===== src/rtl/ps_pkg.sv =====
// ps_pkg: shared PacketStream helpers.
//   ps_cnt_width(ratio) - width of a lane-count field able to hold ratio-1,
//                         never narrower than one bit.
package ps_pkg;

  function automatic int ps_cnt_width(input int ratio);
    int w;
    w = $clog2(ratio);
    return (w < 1) ? 1 : w;
  endfunction

endpackage


===== src/rtl/ps_upsizer.sv =====
// ps_upsizer: PacketStream width up-converter.
// Packs RATIO consecutive IWIDTH-bit input words into one IWIDTH*RATIO-bit
// output word (first word of a group in lane 0). An end-of-packet word
// flushes a partial group with the unused upper lanes zeroed, and o_cnt
// reports the number of valid lanes minus one.
//
// Handshake: a word moves on either side when val & rdy are both high at a
// rising clk edge. i_rdy depends only on the output register (~o_val | o_rdy),
// never on i_val/i_eop, so the input stalls only while a finished word waits.
//
// Ports:
//   clk, reset       clock, asynchronous active-low reset
//   i_dat/i_val/i_eop/i_rdy   narrow input stream
//   o_dat/o_val/o_eop/o_cnt/o_rdy  wide output stream (all registered but i_rdy)
module ps_upsizer
  import ps_pkg::*;
#(
  parameter int IWIDTH = 8,
  parameter int RATIO  = 4,
  localparam int CWIDTH = ps_cnt_width(RATIO)
) (
  input  logic                     clk,
  input  logic                     reset,
  input  logic [IWIDTH-1:0]        i_dat,
  input  logic                     i_val,
  input  logic                     i_eop,
  output logic                     i_rdy,
  output logic [IWIDTH*RATIO-1:0]  o_dat,
  output logic                     o_val,
  output logic                     o_eop,
  output logic [CWIDTH-1:0]        o_cnt,
  input  logic                     o_rdy
);

  localparam int OWIDTH = IWIDTH * RATIO;
  localparam logic [CWIDTH-1:0] LAST = CWIDTH'(RATIO - 1);

  logic [CWIDTH-1:0] idx;
  logic [OWIDTH-1:0] acc;
  logic [OWIDTH-1:0] acc_nxt;
  logic [OWIDTH-1:0] packed_dat;
  logic              accept;
  logic              complete;

  assign i_rdy    = ~o_val | o_rdy;
  assign accept   = i_val & i_rdy;
  assign complete = accept & ((idx == LAST) | i_eop);

  // Per-lane views: acc_nxt is the accumulator after a non-completing write,
  // packed_dat is the word handed to the output register on completion
  // (lanes below idx from acc, lane idx from the incoming word, rest zero).
  for (genvar k = 0; k < RATIO; k++) begin : g_lane
    localparam logic [CWIDTH-1:0] K = CWIDTH'(k);
    logic [IWIDTH-1:0] acc_lane;

    assign acc_lane = acc[k*IWIDTH +: IWIDTH];
    assign acc_nxt[k*IWIDTH +: IWIDTH] =
      complete ? '0 : ((idx == K) ? i_dat : acc_lane);
    assign packed_dat[k*IWIDTH +: IWIDTH] =
      (K < idx) ? acc_lane : ((K == idx) ? i_dat : '0);
  end

  // Accumulator and lane index.
  always_ff @(posedge clk or negedge reset) begin
    if (!reset) begin
      acc <= '0;
      idx <= '0;
    end else if (accept) begin
      acc <= acc_nxt;
      idx <= complete ? '0 : idx + 1'b1;
    end
  end

  // Output register. A completing word reloads it even at the edge where the
  // previous word drains, so back-to-back outputs carry no bubble.
  always_ff @(posedge clk or negedge reset) begin
    if (!reset) begin
      o_dat <= '0;
      o_val <= 1'b0;
      o_eop <= 1'b0;
      o_cnt <= '0;
    end else if (complete) begin
      o_dat <= packed_dat;
      o_val <= 1'b1;
      o_eop <= i_eop;
      o_cnt <= idx;
    end else if (o_rdy) begin
      o_val <= 1'b0;
    end
  end

endmodule


===== config.mk =====
export PLATFORM = ihp-sg13g2
export DESIGN_NAME = ps_upsizer
export DESIGN_NICKNAME = d
export VERILOG_FILES = /design/src/rtl/ps_pkg.sv /design/src/rtl/ps_upsizer.sv
export SDC_FILE = /design/constraint.sdc
export NUM_CORES = 1
export LEC_CHECK = 0
export ABC_CLOCK_PERIOD_IN_PS = 1790
export BUFFER_PORTS_ARGS = -buffer_cell sg13g2_buf_2
export CORE_ASPECT_RATIO = 0.9
export CORE_MARGIN = 20
export CORE_UTILIZATION = 55
export CTS_CLUSTER_DIAMETER = 50
export CTS_CLUSTER_SIZE = 6
export DETAILED_ROUTE_END_ITERATION = 12
export HOLD_SLACK_MARGIN = 0.1
export PLACE_DENSITY = 0.79
export SYNTH_ARGS = -nofsm -noshare
export SYNTH_HDL_FRONTEND = slang
export SYNTH_SLANG_ARGS = --single-unit

===== constraint.sdc =====
create_clock -name clk -period 1.79 [get_ports clk]
set_clock_uncertainty 0.15 [all_clocks]
set_input_delay 0.358 -clock clk [delete_from_list [all_inputs] [get_ports clk]]
set_output_delay 0.358 -clock clk [all_outputs]
set_load 0.005 [all_outputs]

==> metrics.md, run 1 <==
| Metric | Value |
|---|---|
| GP Congestion | `0.497` |
| CTS tree | `done` |
| Final critical-path share of the clock period | `between 80% and 90%` |
| DRT Pass-1 Iters | `4` |
| Worst-skew pair later-pin latency | `between 0.3 and 0.4 ns` |
| Port bufs | `49` |
| Crit path time final | `approximately 1.6 ns` |
| Gr usage total | `approximately 7.8%` |
| Worst path top cell family by delay | `buffers and inverters` |
| Fin. Hold Viols | `0` |
| Core box area | `~8900 um^2` |
| Post-route total power | `about 4.3 mW` |
| Routed wire per std cell | `~26 um` |
| Fill count | `410` |
| CP dominant cell by count | `buf_1` |
| Final max-slew violation count | `0` |
| Req. time, crit path | `about 1.8 ns` |
| Final wirelength | `between 10,000 and 15,000 um` |
| Starting Density | `roughly three fifths` |
| Worst Path Max Fanout | `8` |
| HP Class | `in -> async` |
| Total CTS buffers | `17` |
| Worst path slowest cell | `dlygate4sd3_1` |
| Worst-case clock buffer depth | `2` |
| Worst rel slew slack | `84.6%` |
| Hold_ws | `0.108 ns` |
| CP startpoint kind | `input pin` |
| RSZ-0062 raised after global routing | `false` |
| Die X | `between 100 and 150 um` |
| CP Capture Type | `flip-flop` |
| Row Count | `23` |
| Arrival time worst endpoint | `approximately 1.6 ns` |
| Die area | `around 19,000 um^2` |
| Max_cap viols | `0` |
| CP Cell Sequence | `dlygate4sd3_1 -> buf_2 -> and2_1 -> buf_1 -> nand3_1 -> buf_1 -> o21ai_1` |
| GR Overflow Total | `0` |
| Number of synthesized register bits | `62` |
| Largest net degree at the start of global routing | `17` |
| P per Cell Area | `approximately 690 nW/um^2` |
| Fin area | `between 6000 and 7000 um^2` |
| Vias per inst | `about 6.3` |
| Cell count after synthesis | `309` |
| DRC errors left | `0` |
| Vias in the first global route | `roughly 2,500` |
| Antenna cells | `0` |
| Well Taps | `0` |
| Die Ht | `between 100 and 150 um` |
| Max-fanout violation count | `1` |
| Multi-input gate area | `roughly 1800 um^2` |
| Worst Max-Slew Pin Slew | `roughly 0.39 ns` |
| Maximum vdd drop | `around 7.2 mV` |
| Yosys warning total | `1` |
| Core Util, Final | `~70%` |
| Post-placement cell area | `between 5000 and 6000 um^2` |
| Leakage Power | `about 210 nW` |
| Share of post-route cells with drive strength above 1 | `between 15 and 20%` |
| Critical path start-end classification | `in -> reg` |
| Nets | `412` |
| Drt initial violations | `approximately 140` |
| Sequential cell area | `approximately 3000 um^2` |
| Distinct cells, synth | `22` |
| I/O pin cnt | `50` |
| Failing checks | `fanout limit` |
| Antenna violations before repair | `0` |
| Worst stage delay on the critical path | `roughly 0.36 ns` |
| Reg2Reg Setup Slack | `between 0.3 and 0.4 ns` |
| Root Driver | `buf_4` |
| RR Endpoint | `o_dat[15]` |
| Syn nets | `roughly 320` |
| TNS Setup | `0 ns` |
| Run status | `complete, but fails checks` |
| Fmax | `around 630 MHz` |
| Routed vias | `2,507` |
| DP Wirelength | `7900 um` |
| Remaining antenna violation count | `0` |
| Clk sink count | `between 60 and 70` |
| Reg2Reg Depth | `6` |
| Syn avg cell area | `roughly 17 um^2` |
| Area Overhead vs Synth | `18.5%` |
| Mapped Area | `about 5200 um^2` |
| Worst r2r src | `o_val` |
| Clock slew at reported path FFs | `~0.030 ns` |
| CTS H-tree depth | `4` |
| Buf+Inv Stages, Crit Path | `4` |
| First-pass GRT wire length | `about 16,000 um` |
| Sequential area share after synthesis | `about three fifths` |
| Setup violators final | `0` |
power by group:
group	switching [mW]	internal, mW
Sequential	0.132	2.37
Combinational	0.393	0.330
Clock	0.378	0.676
Total	0.903	3.38
routing by layer:
| metal | vias to the layer above | GRT usage (%) | routed length, um |
|---|---|---|---|
| Metal5 | - | 0 | 75 |
| Metal4 | 8 | 0.316 | 432 |
| Metal3 | 79 | 12.4 | 4820 |
| Metal2 | 1153 | 19.0 | 5120 |
| Metal1 | 1267 | - | - |
repair_timing:
action	in CTS	in global routing
hold buffers	3	1
setup buffers	0	0
hold endpoints to repair	3	1
gates resized for setup	0	0
how the worst max path moves through the flow:
| stage | to | cells past startpoint | slack (ns) | from |
|---|---|---|---|---|
| 2_1_floorplan | o_eop | 7 | 0.54 | o_rdy |
| 3_3_place_gp | o_dat[10] | 7 | 0.22 | o_rdy |
| 3_5_place_dp | o_dat[15] | 7 | 0.15 | o_rdy |
| 4_1_cts | o_dat[15] | 7 | 0.26 | i_val |
| 5_1_grt | o_dat[15] | 7 | 0.18 | i_val |
| 6_report | o_dat[15] | 7 | 0.21 | i_val |
logic make-up after synthesis:
family	Yosys count	synth area share (%)
AOI/OAI and AO/OA	85	15.7
DFF	62	58.1
buffers and inverters	42	6.87
and+or+nand+nor	120	19.3
sequential cells by signal, indices dropped and copies added, names as in the netlist:
signal,cells
acc,24
o_cnt,2
o_dat,32
idx,2
o_eop,1
o_val,1
Yosys cell counts:
cell / count / area share, %
buf_8: 3 / 1.4
nor2_2: 2 / 0.42
nand2b_1: 1 / 0.17
and4_1: 1 / 0.28
inv_1: 17 / 1.8
nor2_1: 3 / 0.42
buf_1: 7 / 0.97
nand2_1: 54 / 7.5
o21ai_1: 49 / 8.5
a21o_1: 10 / 2.4
a21oi_1: 17 / 2.9
nand4_1: 8 / 1.7
inv_2: 1 / 0.14
or2_1: 2 / 0.35
nor3_1: 8 / 1.4
nor2b_1: 16 / 2.8
buf_2: 12 / 2.1
and2_1: 11 / 1.9
dfrbpq_1: 62 / 58
nand3_1: 14 / 2.4
buf_4: 2 / 0.56
a22oi_1: 9 / 1.9
area by class of cell:
class,count,area share [%]
timing repair buffer,95,13.3
sequential,62,49.0
clock buffer,17,6.33
inverter,18,1.61
clock inverter,2,0.176
multi-input combinational,205,29.6
cell usage in the layout (no fill, tap or decap):
cell type,instances
dfrbpq_1,62
nand2_1,54
buf_2,54
o21ai_1,49
buf_1,37
inv_1,19
a21oi_1,17
nor2b_1,16
buf_8,16
nand3_1,14
and2_1,11
a21o_1,10
a22oi_1,9
nand4_1,8
nor3_1,8
dlygate4sd3_1,4
nor2_1,3
nor2_2,2
or2_1,2
nand2b_1,1
inv_2,1
and4_1,1
buf_4,1
metrics by stage:
| stage | cells | worst slack, ns |
|---|---|---|
| final | 399 | 0.215 |
| after global routing | 399 | 0.180 |
| after CTS | 398 | 0.261 |
| after detailed placement | 376 | 0.152 |
| after global placement | 376 | 0.224 |
| after floorplan | 309 | 0.541 |
(Power assumes the default switching activity.)
==> run 2, diff against run 1 <==
--- a/config.mk
+++ b/config.mk
@@ -5,7 +5,7 @@
 export SDC_FILE = /design/constraint.sdc
 export NUM_CORES = 1
 export LEC_CHECK = 0
-export ABC_CLOCK_PERIOD_IN_PS = 1790
+export ABC_CLOCK_PERIOD_IN_PS = 1900
 export BUFFER_PORTS_ARGS = -buffer_cell sg13g2_buf_2
 export CORE_ASPECT_RATIO = 0.9
 export CORE_MARGIN = 20
==> constraint.sdc (replaced) <==
create_clock -name clk -period 1.9 [get_ports clk]
set_clock_uncertainty 0.15 [all_clocks]
set_input_delay 0.38 -clock clk [delete_from_list [all_inputs] [get_ports clk]]
set_output_delay 0.38 -clock clk [all_outputs]
set_load 0.005 [all_outputs]
==> metrics.md, run 2 (same netlist as run 1, synthesis figures left out) <==
| Metric | Value |
|---|---|
| GR Overflow Total | `0` |
| CP Cell Sequence | `nand2b_1 -> buf_1 -> buf_2` |
| Worst stage delay on the critical path | `0.18 ns` |
| Max-fanout violation count | `1` |
| RSZ-0062 raised after global routing | `false` |
| Post-CTS Setup Inserts | `0` |
| Req. time, crit path | `1.37 ns` |
| P per Cell Area | `approximately 660 nW/um^2` |
| CP startpoint kind | `flip-flop` |
| Post-placement cell area | `between 5000 and 6000 um^2` |
| DRC errors left | `0` |
| Maximum vdd drop | `6.64 mV` |
| Buf+Inv Stages, Crit Path | `2` |
| Core box area | `between 8000 and 9000 um^2` |
| Area Overhead vs Synth | `17.3%` |
| TNS Setup | `0 ns` |
| Biggest regs | `o_dat x32, acc x24` |
| DR WL Metal4 | `just under 300 um` |
| Worst-skew pair later-pin latency | `0.33 ns` |
| Fin cells | `between 300 and 400` |
| Worst Max-Slew Pin Slew | `0.351 ns` |
| Setup violators final | `0` |
| Final wirelength | `around 10,000 um` |
| Gr usage total | `between 7 and 8%` |
| Largest net degree at the start of global routing | `17` |
| Clock slew at reported path FFs | `0.03 ns` |
| Crit path time final | `roughly 1.4 ns` |
| Sequential cell area | `between 3000 and 4000 um^2` |
| I/O pin cnt | `50` |
| Leakage Power | `just over 200 nW` |
| Die X | `143 um` |
| Max_cap viols | `0` |
| Wl on Metal2 | `5170 um` |
| Worst path slowest cell | `dfrbpq_1` |
| Final critical-path share of the clock period | `between 70% and 80%` |
| Commonest cells after routing, fill and taps aside | `dfrbpq_1 (62), nand2_1 (54), buf_2 (52)` |
| Vias in the first global route | `between 2,000 and 3,000` |
| Failing checks | `fanout limit` |
| Worst-case clock buffer depth | `2` |
| Commonest non-fill, non-tap cell in the layout | `dfrbpq_1` |
| Row Count | `23` |
| Root Driver | `buf_4` |
| Final max-slew violation count | `0` |
| Die area | `approximately 19,000 um^2` |
| DRT Pass-1 Iters | `4` |
| Fin. Hold Viols | `0` |
| Critical path start-end classification | `reg -> out` |
| Total CTS buffers | `17` |
| Well Taps | `0` |
| Drt initial violations | `around 130` |
| Remaining antenna violation count | `0` |
| GP Congestion | `about 0.5` |
| Worst Path Max Fanout | `5` |
| Core Util, Final | `~70%` |
| DP Wirelength | `around 8000 um` |
| Fin area | `6130 um^2` |
| Run status | `complete, but fails checks` |
| Die Ht | `~130 um` |
| # hold bufs at CTS | `0` |
| Fill count | `roughly 450` |
| CTS H-tree depth | `4` |
| Share of post-route cells with drive strength above 1 | `a little under a fifth` |
| Routed vias | `between 2,000 and 2,500` |
| Routed wire per std cell | `roughly 26 um` |
| Max reg flops | `32` |
| Starting Density | `between 50% and 60%` |
| Metal3 WL | `~4800 um` |
| First-pass GRT wire length | `~16,000 um` |
| Vias per inst | `between 6 and 7` |
| Worst path top cell family by delay | `buffers and inverters` |
| Arrival time worst endpoint | `roughly 0.90 ns` |
| Antenna cells | `0` |
| Port bufs | `49` |
| CTS tree | `done` |
| Post_cts resized | `0` |
| Clk sink count | `62` |
| CP Capture Type | `primary output` |
| Antenna violations before repair | `0` |
| Multi-input gate area | `1830 um^2` |
| Worst rel slew slack | `a little under nine tenths` |
| Inst Count DP | `between 300 and 400` |
| Biggest register | `o_dat` |
| Nets | `between 400 and 500` |
| HP Class | `in -> reg` |
| Fmax | `around 700 MHz` |
run 2: final cells by class:
class / instances / area share, %
multi-input cells: 205 / 29.9
repair buffers: 92 / 12.4
inverters: 18 / 1.63
clock buffers: 17 / 6.39
clock inverters: 2 / 0.177
flip-flops and latches: 62 / 49.5
run 2: path summary, 6_finish.rpt:
| check | start | end | slack, ns | cells after the start |
|---|---|---|---|---|
| max | o_val | i_rdy | 0.47 | 3 |
| min reg2reg | o_dat[25] | o_dat[25] | 0.13 | 2 |
| min in group asynchronous | reset | acc[9] | 0.24 | 2 |
| max reg2reg | idx[1] | o_dat[16] | 0.50 | 6 |
| min | i_dat[0] | acc[8] | 0.12 | 3 |
| max in group asynchronous | reset | acc[18] | 1.01 | 3 |
run 2: per-layer routing:
| metal | track usage [%] | vias up | share of wire, % |
|---|---|---|---|
| Metal2 | 18.5 | 1124 | 50 |
| Metal5 | 0 | - | 0.12 |
| Metal4 | 0 | 4 | 2.8 |
| Metal3 | 13.1 | 64 | 47 |
| Metal1 | - | 1266 | - |
run 2: through the flow:
stage               hold slack [ns]  worst slack [ns]  power [mW]
global route                  0.111             0.395        4.20
finish                        0.122             0.467        4.03
floorplan                     0.111             0.629        2.73
global placement              0.120             0.365        3.02
CTS                           0.118             0.469        4.05
detailed placement            0.127             0.296        3.05
run 2: where the power goes:
part           switching [mW]  internal [mW]  total, mW
logic                   0.363          0.306      0.669
clock network           0.360          0.637      0.997
registers               0.126           2.24       2.36
total                   0.849           3.18       4.03
run 2: worst register-to-register path: cells and delay by family, from the launching register on:
kind / cells / stage delay, ns
AND/OR/NAND/NOR: 2 / 0.31
buffers and inverters: 2 / 0.28
flip-flops: 1 / 0.27
AO/OA/AOI/OAI: 2 / 0.26
==> run 3, diff against run 2 <==
--- a/config.mk
+++ b/config.mk
@@ -5,7 +5,7 @@
 export SDC_FILE = /design/constraint.sdc
 export NUM_CORES = 1
 export LEC_CHECK = 0
-export ABC_CLOCK_PERIOD_IN_PS = 1900
+export ABC_CLOCK_PERIOD_IN_PS = 1400
 export BUFFER_PORTS_ARGS = -buffer_cell sg13g2_buf_2
 export CORE_ASPECT_RATIO = 0.9
 export CORE_MARGIN = 20
==> constraint.sdc (replaced) <==
create_clock -name clk -period 1.4 [get_ports clk]
set_clock_uncertainty 0.15 [all_clocks]
set_input_delay 0.28 -clock clk [delete_from_list [all_inputs] [get_ports clk]]
set_output_delay 0.28 -clock clk [all_outputs]
set_load 0.005 [all_outputs]
==> metrics.md, run 3 (same netlist as run 1, synthesis figures left out) <==
| Metric | Value |
|---|---|
| Inst Count DP | `around 390` |
| Worst-skew pair later-pin latency | `0.33 ns` |
| Worst stage delay on the critical path | `approximately 0.37 ns` |
| Crit path time final | `around 1.4 ns` |
| First-pass GRT wire length | `approximately 16,000 um` |
| Vias in the first global route | `roughly 2,500` |
| Fill count | `between 400 and 500` |
| CP Capture Type | `flip-flop` |
| Die Ht | `133 um` |
| CP dominant cell by count | `buf_2` |
| Final wirelength | `~11,000 um` |
| Clk sink count | `62` |
| HP Class | `reg -> reg` |
| Critical path start-end classification | `in -> reg` |
| Net Switching | `1.15 mW` |
| Starting Density | `between 50% and 60%` |
| Multi-input gate area | `around 1800 um^2` |
| Worst Path Max Fanout | `6` |
| Port bufs | `between 40 and 50` |
| Worst path slowest cell | `dlygate4sd3_1` |
| Arrival time worst endpoint | `between 1 and 1.5 ns` |
| Leakage Power | `between 200 and 250 nW` |
| Maximum vdd drop | `about 8.2 mV` |
| Critical path origin | `i_eop` |
| Die X | `143 um` |
| Setup violators final | `1` |
| Fin cells | `around 420` |
| Biggest register | `o_dat` |
| Root Driver | `buf_4` |
| Max-fanout violation count | `1` |
| Max_cap viols | `0` |
| CP startpoint kind | `input pin` |
| Commonest cells after routing, fill and taps aside | `buf_2 (63), dfrbpq_1 (62), nand2_1 (54)` |
| Reg2Reg Setup Slack | `between 0.1 and 0.15 ns` |
| Sw frac | `20.9%` |
| Gr usage total | `between 7 and 8%` |
| Clock slew at reported path FFs | `roughly 0.030 ns` |
| Req. time, crit path | `approximately 1.5 ns` |
| Pre-CTS WS | `roughly 0.033 ns` |
| Worst rel slew slack | `around 85%` |
| Routed wire per std cell | `approximately 25 um` |
| Core box area | `approximately 8900 um^2` |
| Seq pwr share | `between 50% and 60%` |
| Combinational Power Share | `17.8%` |
| Worst r2r src | `idx[0]` |
| Area Overhead vs Synth | `23.1%` |
| CTS tree | `done` |
| Fmax | `just over 700 MHz` |
| Reg2Reg Depth | `5` |
| Commonest non-fill, non-tap cell in the layout | `buf_2` |
| Biggest regs | `o_dat x32, acc x24` |
| Sequential cell area | `approximately 3000 um^2` |
| DRT Pass-1 Iters | `4` |
| Worst-case clock buffer depth | `2` |
| Antenna violations before repair | `0` |
| CP Cell Sequence | `dlygate4sd3_1 -> buf_2 -> a21o_1 -> nand3_1 -> buf_2 -> buf_2 -> nor3_1 -> a21o_1` |
| RR Endpoint | `acc[7]` |
| Total CTS buffers | `17` |
| Hold_ws | `around 0.13 ns` |
| Row Count | `23` |
| Failing checks | `fanout limit, setup timing` |
| TNS Setup | `-0.000693 ns` |
| GR Overflow Total | `0` |
| Setup crit end | `o_dat[20]` |
| GP Congestion | `between 0.4 and 0.5` |
| I/O pin cnt | `50` |
| Vias per inst | `roughly 6.1` |
| Drt initial violations | `approximately 170` |
| Antenna cells | `0` |
| CTS H-tree depth | `4` |
| Die area | `18,900 um^2` |
| Nets | `between 400 and 500` |
| Well Taps | `0` |
| Routed vias | `between 2,000 and 3,000` |
| Setup slack after layout | `-0.000693 ns` |
| Final max-slew violation count | `0` |
| Post-route total power | `around 5.5 mW` |
| Fin. Hold Viols | `0` |
| Remaining antenna violation count | `0` |
| Worst Max-Slew Pin Slew | `between 0.3 and 0.4 ns` |
| Run status | `complete, but fails checks` |
| Power share of the clock group | `about a quarter` |
| DRC errors left | `0` |
| Share of post-route cells with drive strength above 1 | `between 20% and 30%` |
| P_int | `4.36 mW` |
| P per Cell Area | `between 800 and 900 nW/um^2` |
| Max reg flops | `32` |
| Largest net degree at the start of global routing | `17` |
| Final critical-path share of the clock period | `100%` |
| DP Wirelength | `about 7700 um` |
| RSZ-0062 raised after global routing | `true` |
run 3: layout make-up:
| class | instances | area share, % |
|---|---|---|
| clock buffers | 17 | 6.09 |
| clock inverters | 2 | 0.169 |
| inverters | 18 | 1.55 |
| multi-input cells | 205 | 28.5 |
| flip-flops and latches | 62 | 47.2 |
| repair buffers | 114 | 16.5 |
run 3: worst max-delay path: cells and delay by family:
kind            cells  cell delay, ns
buf+inv             4            0.73
simple gates        2            0.26
compound gates      2            0.19
run 3: per-layer routing:
layer / share of wire [%] / global-route usage (%) / wire [um]
Metal4: 3.4 / 0.0730 / 362
Metal5: 0.16 / 0 / 17
Metal3: 46 / 13.0 / 4880
Metal2: 50 / 18.6 / 5350
run 3: worst min-delay path by stage:
stage,start,end,slack (ns),cells past startpoint
after floorplan,acc[16],acc[16],0.11,2
after global placement,acc[23],acc[23],0.12,2
after detailed placement,o_dat[27],o_dat[27],0.12,2
after CTS,o_dat[27],o_dat[27],0.13,2
after global routing,acc[8],o_dat[8],0.14,2
final,o_dat[27],o_dat[27],0.13,2
run 3: power groups by stage:
stage	Sequential [mW]	Combinational [mW]	Clock, mW
after detailed placement	3.21	0.958	0
after CTS	3.19	0.987	1.36
after global placement	3.19	0.943	0
after global routing	3.22	1.10	1.43
final	3.19	0.984	1.34
after floorplan	3.18	0.524	0
run 3: through the flow:
| step | utilization, % | cell area (um^2) |
|---|---|---|
| 6_report | 72.4 | 6440 |
| 5_1_grt | 72.4 | 6440 |
| 4_1_cts | 71.9 | 6390 |
| 3_5_place_dp | 65.6 | 5830 |
| 3_3_place_gp | 65.6 | 5830 |
| 2_1_floorplan | - | 5230 |
run 3: what timing repair did:
action	in CTS	in global routing
setup buffers	0	4
endpoints found under the hold margin	48	0
resized for setup	0	5
hold buffers	10	0
endpoints found under the setup margin	0	15
